`src/rtl/rc4_pkg.sv`:
```
// Shared types for the RC4 S-memory sequencer and its engines.
// Holds the sequencer state encoding and the engine phase indices.
package rc4_pkg;

    typedef enum logic [2:0] {
        IDLE,
        LAUNCH,
        WAIT_DROP,
        WAIT_DONE,
        DONE,
        ERR
    } seq_state_t;

    localparam logic [1:0] PH_INIT = 2'd0;
    localparam logic [1:0] PH_KSA  = 2'd1;
    localparam logic [1:0] PH_PRGA = 2'd2;

endpackage

```
`src/rtl/s_mem_mux.sv`:
```
// Combinational owner select of the S memory write port.
// Only the engine named by sel reaches the RAM, and only while own is high.
module s_mem_mux #(
    parameter int NUM_ENG = 3,
    parameter int ADDR_W  = 8,
    parameter int DATA_W  = 8
) (
    input  logic                      own,
    input  logic [1:0]                sel,
    input  logic [NUM_ENG*ADDR_W-1:0] eng_addr,
    input  logic [NUM_ENG*DATA_W-1:0] eng_wrdata,
    input  logic [NUM_ENG-1:0]        eng_wren,
    output logic [ADDR_W-1:0]         mem_addr,
    output logic [DATA_W-1:0]         mem_wrdata,
    output logic                      mem_wren
);

    always_comb begin
        mem_addr   = '0;
        mem_wrdata = '0;
        mem_wren   = 1'b0;
        for (int k = 0; k < NUM_ENG; k++) begin
            if (own && sel == 2'(k)) begin
                mem_addr   = eng_addr[k*ADDR_W +: ADDR_W];
                mem_wrdata = eng_wrdata[k*DATA_W +: DATA_W];
                mem_wren   = eng_wren[k];
            end
        end
    end

endmodule

```
`src/rtl/s_mem_sequencer.sv`:
```
// Runs init, ksa and prga in order and hands the S memory to whichever
// engine is active; a per-phase watchdog flags an engine that never returns.
module s_mem_sequencer
    import rc4_pkg::*;
#(
    parameter int NUM_ENG = 3,
    parameter int ADDR_W  = 8,
    parameter int DATA_W  = 8,
    parameter int TIMEOUT = 65535
) (
    input  logic                      clk,
    input  logic                      rst,
    input  logic                      start,
    output logic                      busy,
    output logic                      done,
    output logic                      error,
    output logic [1:0]                phase,
    output logic [NUM_ENG-1:0]        eng_en,
    input  logic [NUM_ENG-1:0]        eng_rdy,
    input  logic [NUM_ENG*ADDR_W-1:0] eng_addr,
    input  logic [NUM_ENG*DATA_W-1:0] eng_wrdata,
    input  logic [NUM_ENG-1:0]        eng_wren,
    output logic [ADDR_W-1:0]         mem_addr,
    output logic [DATA_W-1:0]         mem_wrdata,
    output logic                      mem_wren
);

    localparam int              WD_W   = $clog2(TIMEOUT + 1);
    localparam logic [WD_W-1:0] WD_LIM = WD_W'(TIMEOUT - 1);
    localparam logic [1:0]      LAST   = 2'(NUM_ENG - 1);

    seq_state_t      state_q, state_d;
    logic [1:0]      phase_q, phase_d;
    logic [WD_W-1:0] wdog_q, wdog_d;
    logic            rdy_cur;
    logic            expired;
    logic            own;

    assign rdy_cur = eng_rdy[phase_q];
    assign expired = (wdog_q == WD_LIM);

    always_ff @(posedge clk) begin
        if (rst) begin
            state_q <= IDLE;
            phase_q <= PH_INIT;
            wdog_q  <= '0;
        end else begin
            state_q <= state_d;
            phase_q <= phase_d;
            wdog_q  <= wdog_d;
        end
    end

    always_comb begin
        state_d = state_q;
        phase_d = phase_q;
        wdog_d  = wdog_q;
        eng_en  = '0;
        unique case (state_q)
            IDLE, DONE, ERR: begin
                if (start) begin
                    state_d = LAUNCH;
                    phase_d = PH_INIT;
                    wdog_d  = '0;
                end
            end
            LAUNCH: begin
                if (rdy_cur) begin
                    eng_en[phase_q] = 1'b1;
                    // the launch cycle itself counts toward the phase budget
                    wdog_d  = WD_W'(1);
                    state_d = WAIT_DROP;
                end
            end
            WAIT_DROP: begin
                wdog_d = WD_W'(wdog_q + 1'b1);
                if (expired) begin
                    state_d = ERR;
                    phase_d = PH_INIT;
                end else if (!rdy_cur) begin
                    state_d = WAIT_DONE;
                end
            end
            WAIT_DONE: begin
                wdog_d = WD_W'(wdog_q + 1'b1);
                if (expired) begin
                    state_d = ERR;
                    phase_d = PH_INIT;
                end else if (rdy_cur) begin
                    if (phase_q == LAST) begin
                        state_d = DONE;
                        phase_d = PH_INIT;
                    end else begin
                        state_d = LAUNCH;
                        phase_d = phase_q + 2'd1;
                    end
                end
            end
            default: state_d = IDLE;
        endcase
    end

    assign busy  = (state_q == LAUNCH) || (state_q == WAIT_DROP) ||
                   (state_q == WAIT_DONE);
    assign done  = (state_q == DONE);
    assign error = (state_q == ERR);
    assign phase = phase_q;
    // keep the RAM write port quiet while reset is held
    assign own   = busy && !rst;

    s_mem_mux #(
        .NUM_ENG(NUM_ENG),
        .ADDR_W (ADDR_W),
        .DATA_W (DATA_W)
    ) u_mux (
        .own       (own),
        .sel       (phase_q),
        .eng_addr  (eng_addr),
        .eng_wrdata(eng_wrdata),
        .eng_wren  (eng_wren),
        .mem_addr  (mem_addr),
        .mem_wrdata(mem_wrdata),
        .mem_wren  (mem_wren)
    );

endmodule
```
`config.mk`:
```
export PLATFORM = ihp-sg13g2
export DESIGN_NAME = s_mem_sequencer
export DESIGN_NICKNAME = d
export VERILOG_FILES = /design/src/rtl/rc4_pkg.sv /design/src/rtl/s_mem_mux.sv /design/src/rtl/s_mem_sequencer.sv
export SDC_FILE = /design/constraint.sdc
export NUM_CORES = 1
export LEC_CHECK = 0
export BUFFER_PORTS_ARGS = -buffer_cell sg13g2_buf_4
export CAP_MARGIN = 30
export CORE_ASPECT_RATIO = 0.8
export CORE_MARGIN = 20
export CORE_UTILIZATION = 33
export CTS_CLUSTER_SIZE = 5
export DETAILED_ROUTE_END_ITERATION = 7
export PLACE_DENSITY = 0.62
export RECOVER_POWER = 50
export SLEW_MARGIN = 5
export SYNTH_ARGS = -nofsm -noshare
export SYNTH_HDL_FRONTEND = slang
export SYNTH_SLANG_ARGS = --single-unit
```
`constraint.sdc`:
```
create_clock -name clk -period 1.4 [get_ports clk]
set_input_delay 0.21 -clock clk [delete_from_list [all_inputs] [get_ports clk]]
set_output_delay 0.21 -clock clk [all_outputs]
set_load 0.05 [all_outputs]
```
==> Word-level counts from Yosys, hierarchy flattened <==
Index checks and enable logic that the tools add are counted.
{ "word_totals": {"regBits": 21, "inputBits": 57, "output_inout_bits": 25, "elab_cells": 69} }
{ "op_classes": {"n_addsub": 2, "magnitude_cmp": 2, "eq_ne": 13, "mux": 32, "reduce_logical": 17} }
{ "op_table": {"columns": ["operator", "n"], "rows": [
  ["two-way mux 8 bit", 6],
  ["case mux 16 bit (3 select lines)", 1],
  ["two-way mux 16 bit", 2],
  ["two-way mux 3 bit", 9],
  ["adder 16 x 1 -> 16 bit (second input constant)", 1],
  ["== test 16 bit (second input constant)", 1],
  ["case mux 3 bit (4 select lines)", 1],
  ["two-way mux 2 bit", 5],
  ["AND reduction 4 bit", 2],
  ["== test 3 x 2 -> 1 bit (second input constant)", 2],
  ["== test 3 bit (second input constant)", 2],
  ["!= test 2 bit (second input constant)", 3],
  ["!= test 3 bit (second input constant)", 2],
  ["case mux 2 bit (3 select lines)", 1],
  ["nonzero test 3 bit", 2],
  ["logical AND 1 bit", 5],
  ["two-way mux 1 bit", 5],
  ["== test 3 x 1 -> 1 bit (second input constant)", 1],
  ["zero test 3 bit", 1],
  ["less-than comparator 2 x 3 -> 1 bit (second input constant)", 1],
  ["AND reduction 3 bit", 1],
  ["OR reduction 3 bit", 1],
  ["adder 2 x 1 -> 2 bit (second input constant)", 1],
  ["binary-select mux 1 bit (select 2 bit)", 1],
  ["8 further kinds", 9]
]} }

==> Longest topological paths before layout <==
{ "depth": {"word_depth": 8, "mapped_depth": 8, "mapped_depth_nobuf": 6} }

==> Cells and area by module <==
Synthesis repeated with hierarchy kept, for this count alone.
{ "unflattened": {"hier_cells": 259, "area_unflattened_um2": 3391.0} }
{ "modules_own_cells": {"columns": ["mod", "n_inst", "cells_each", "area_each_um2"], "rows": [
  ["s_mem_sequencer", 1, 171, 2478.4],
  ["s_mem_mux", 1, 88, 912.6]
]} }

==> Worst setup path after synthesis <==
OpenSTA, ideal clock, no wires.
{ "synth_path": {"path_kind": "reg2reg", "from": "register phase_q[0] (netlist: phase[0])", "to": "register wdog_q[11]", "arrival_ns": 1.346, "path_slack_ns": -0.072, "stages_incl_launch_ff": 8, "n_path_buf": 2, "synth_period_minus_slack_ns": 1.472, "path_cell_list": "dfrbpq_1 > buf_8 > mux2_1 > mux2_2 > a221oi_1 > buf_2 > o21ai_1 > a21oi_1"} }
{ "synth_via": {"elab_chain_len": 4} }
{ "synth_lines": {"columns": ["item", "line_no", "source"], "rows": [
  ["start: declaration", "s_mem_sequencer.sv:33", "logic [1:0] phase_q, phase_d;"],
  ["start signal: assignment", "s_mem_sequencer.sv:49", "phase_q <= phase_d;"],
  ["binary-select mux 1 bit (select 2 bit)", "s_mem_sequencer.sv:39", "assign rdy_cur = eng_rdy[phase_q];"],
  ["two-way mux 1 bit (not written as such)", "s_mem_sequencer.sv:39", null],
  ["!= test 2 bit (no source line)", null, null],
  ["AND reduction 3 bit (no source line)", null, null],
  ["end signal: assignment", "s_mem_sequencer.sv:50", "wdog_q <= wdog_d;"],
  ["end: declaration", "s_mem_sequencer.sv:34", "logic [WD_W-1:0] wdog_q, wdog_d;"]
]} }
Every way passes these cells. The select of a mux whose other input is x is not followed.
A chain may end at the register's enable or synchronous reset.

==> Worst setup path in the final report <==
{ "layout_path": {"from": "register phase_q[0] (netlist: phase[0])", "to": "output port mem_wren"} }
{ "layout_via": {"elab_chain_len": 5} }
{ "layout_lines": {"columns": ["item", "line_no", "source"], "rows": [
  ["zero test 2 bit", "s_mem_mux.sv:23", "if (own && sel == 2'(k)) begin"],
  ["logical AND 1 bit", "s_mem_mux.sv:23", null],
  ["two-way mux 1 bit (2 in a row)", "s_mem_mux.sv:23", null],
  ["two-way mux 1 bit (*)", "s_mem_mux.sv:23", null],
  ["end: declaration", "s_mem_sequencer.sv:25", "output logic mem_wren"]
]} }
Mark *: on every way between the ends. The rest lies on a longest branch, timed or not.

==> flow_summary.ini <==
[cts]
clkLatencyLatePin_ps = 200
h-tree-depth = 2
cts_buffers = 5
tritoncts = built
cts.path.max_buffers = 2
postCtsHoldBufs = 0
clkTransAtPathRegs_ps = 50
cts-root-buf = buf_4
clock-sinks = 21

[routing]
drtAntennaViolNets = 0
viasPerCell = 5.77
first_pass_iters = 4
vias = 2129
routed-wl-metal4_um = 136
post_drt_wl_per_cell_um = 26.1
dr.first_iter.drc_count = 106
wl_metal3_um = 3860
metal2Wirelength_um = 5640
drc = 0
wirelength_um = 9640

[floorplanning]
die_area_mm2 = 0.0194
die_y_um = 129
ios = 82
start_util_pct = 35.4
num_rows = 22
nWellTaps = 0
die_x_um = 151
core-area_mm2 = 0.00918

[timing]
drv_fanout = 0
grt_setup_unrepaired = false
fin_setup_tns_ps = 0
fin_crit_sh_pct = 92.9
hold_viol = 0
fin_crit_ps = 1300
setup_viol = 0
fin_skew_ps = 4.36
fmax_mhz = 769
report.final.slew_viol_count = 0
slew_headroom_pct = 90.3
worst_slew_pin_slew_ps = 244

[critical_path]
path_class = register to output port
rrSetupSlack_ps = 110
slowest_stage = dfrbpq_2
crit_top_cell = buf_4
crit_chain = buf_8 > buf_4 > mux2_1 > a22oi_1 > nor2_1 > buf_4
required_ps = 1190
cp-end-kind = output port
start_kind = register
cp.arrival_ps = 1090
worstPathMaxFanout = 8
cp.buffers_inverters = 3
critPathTopFamily = buffers and inverters
slowest_delay_ps = 230

[global_routing]
grt_max_degree = 9
gr-total-overflow = 0
grt_pass1_wl_um = 14600
gr-usage-all-layers_pct = 6.75
grt_pass1_vias = 2248
antenna_found_initial = 0

[final_layout]
areaGrowthSynthToFinish_pct = 48.0
fin_nets = 425
fin_util_pct = 52.4
final_cell_mix = buf_4 (81), buf_1 (28), nor2_1 (27), a21oi_1 (24), o21ai_1 (22)
drive_gt1_share_pct = 29.8
diodes = 0
mostFrequentLayoutCell = buf_4
final_area_mm2 = 0.00481

[pwr]
powerDensity_mw_per_mm2 = 401
ir_drop_mv = 2.89
power.total_mw = 1.93
leakage_nw = 302

[synth]
syn_avg_cell_area_um2 = 13.2
ys_warn_count = 1
seq_area_frac_synth_pct = 31.7
ys_ff_latch = 21
synth_top_area_cell = dfrbpq_1
synth_top_area_share_pct = 31.7
synth_cell_types = 26
syn-cell-area_mm2 = 0.00325
yosys-top-cells-area = dfrbpq_1 (32%), mux2_1 (11%), nor2_1 (8.3%)
netlist_instances = 246

[place]
routabilityCongestion = 0.453
postPlaceCellArea_mm2 = 0.00468
dp.final_hpwl_um = 8090
port_buffers = 81

[flow_run]
max_cap_viol_count = 0

[status]
status = complete, no violations

[min_path]
hold_path.class = input pin to register
## area by class of cell
class,instances,area (um^2)
repair buffers,112,1390
flip-flops and latches,21,1040
multi-input cells,199,2090
clock inverters,3,16.3
tie cells,21,152
clock buffers,5,72.6
inverters,8,45.4
fillers,557,4370
## cell usage after synthesis, drive strengths merged
| master | n |
|---|---|
| a21o | 5 |
| a21oi | 24 |
| a221oi | 3 |
| a22oi | 20 |
| and2 | 9 |
| and3 | 1 |
| and4 | 4 |
| buf | 17 |
| dfrbpq | 21 |
| inv | 8 |
| mux2 | 20 |
| nand2 | 12 |
| nand2b | 10 |
| nand3 | 8 |
| nand3b | 5 |
| nand4 | 4 |
| nor2 | 37 |
| nor2b | 5 |
| nor3 | 5 |
| nor4 | 3 |
| o21ai | 22 |
| or2 | 2 |
| tiehi | 1 |
## metrics by stage
stage	worst slack [ps]	instances	hold slack [ps]
final	99.7	369	166
after global routing	3.07	369	152
after CTS	6.53	367	159
after detailed placement	98.3	359	324
after global placement	127	359	316
after floorplan	24.8	266	275
## registers in the layout, indices dropped and copies added (netlist names)
name     cells
wdog_q      16
phase        2
state_q      3
## routing by layer
metal	up-vias	global-route usage, %	part of all wire, %
Metal1	1122	-	-
Metal2	982	17.9	58
Metal3	25	10.0	40
Metal4	0	0	1.4
Metal5	-	0	0
## kinds of logic after synthesis
logic type	share of synthesized area [%]
multiplexers	11.2
buffers and inverters	5.70
AND/OR/NAND/NOR	28.3
other	0.224
flip-flops	31.7
AO/OA/AOI/OAI	22.8
## worst paths after layout
check                           cells after the start                     from                       to
worst max-delay path                                6    phase[0]$_SDFFE_PP0P_                 mem_wren
worst min-delay path                                2                      rst   wdog_q[0]$_SDFFE_PP0P_
worst max register to register                      6   wdog_q[2]$_SDFFE_PP0P_  wdog_q[11]$_SDFFE_PP0P_
worst min register to register                      2  wdog_q[15]$_SDFFE_PP0P_  wdog_q[15]$_SDFFE_PP0P_
## power by group
part	internal [mW]	total (mW)	switching (mW)
registers	0.855	0.883	0.0281
logic	0.314	0.753	0.439
clock network	0.138	0.293	0.154
total	1.31	1.93	0.621
## timing repair
action	in CTS	in global routing
cloned	0	0
gates resized for setup	5	13
setup endpoints to repair	14	21
hold endpoints to repair	0	0
setup buffers	0	2
Power figures use the tool's default switching activity.
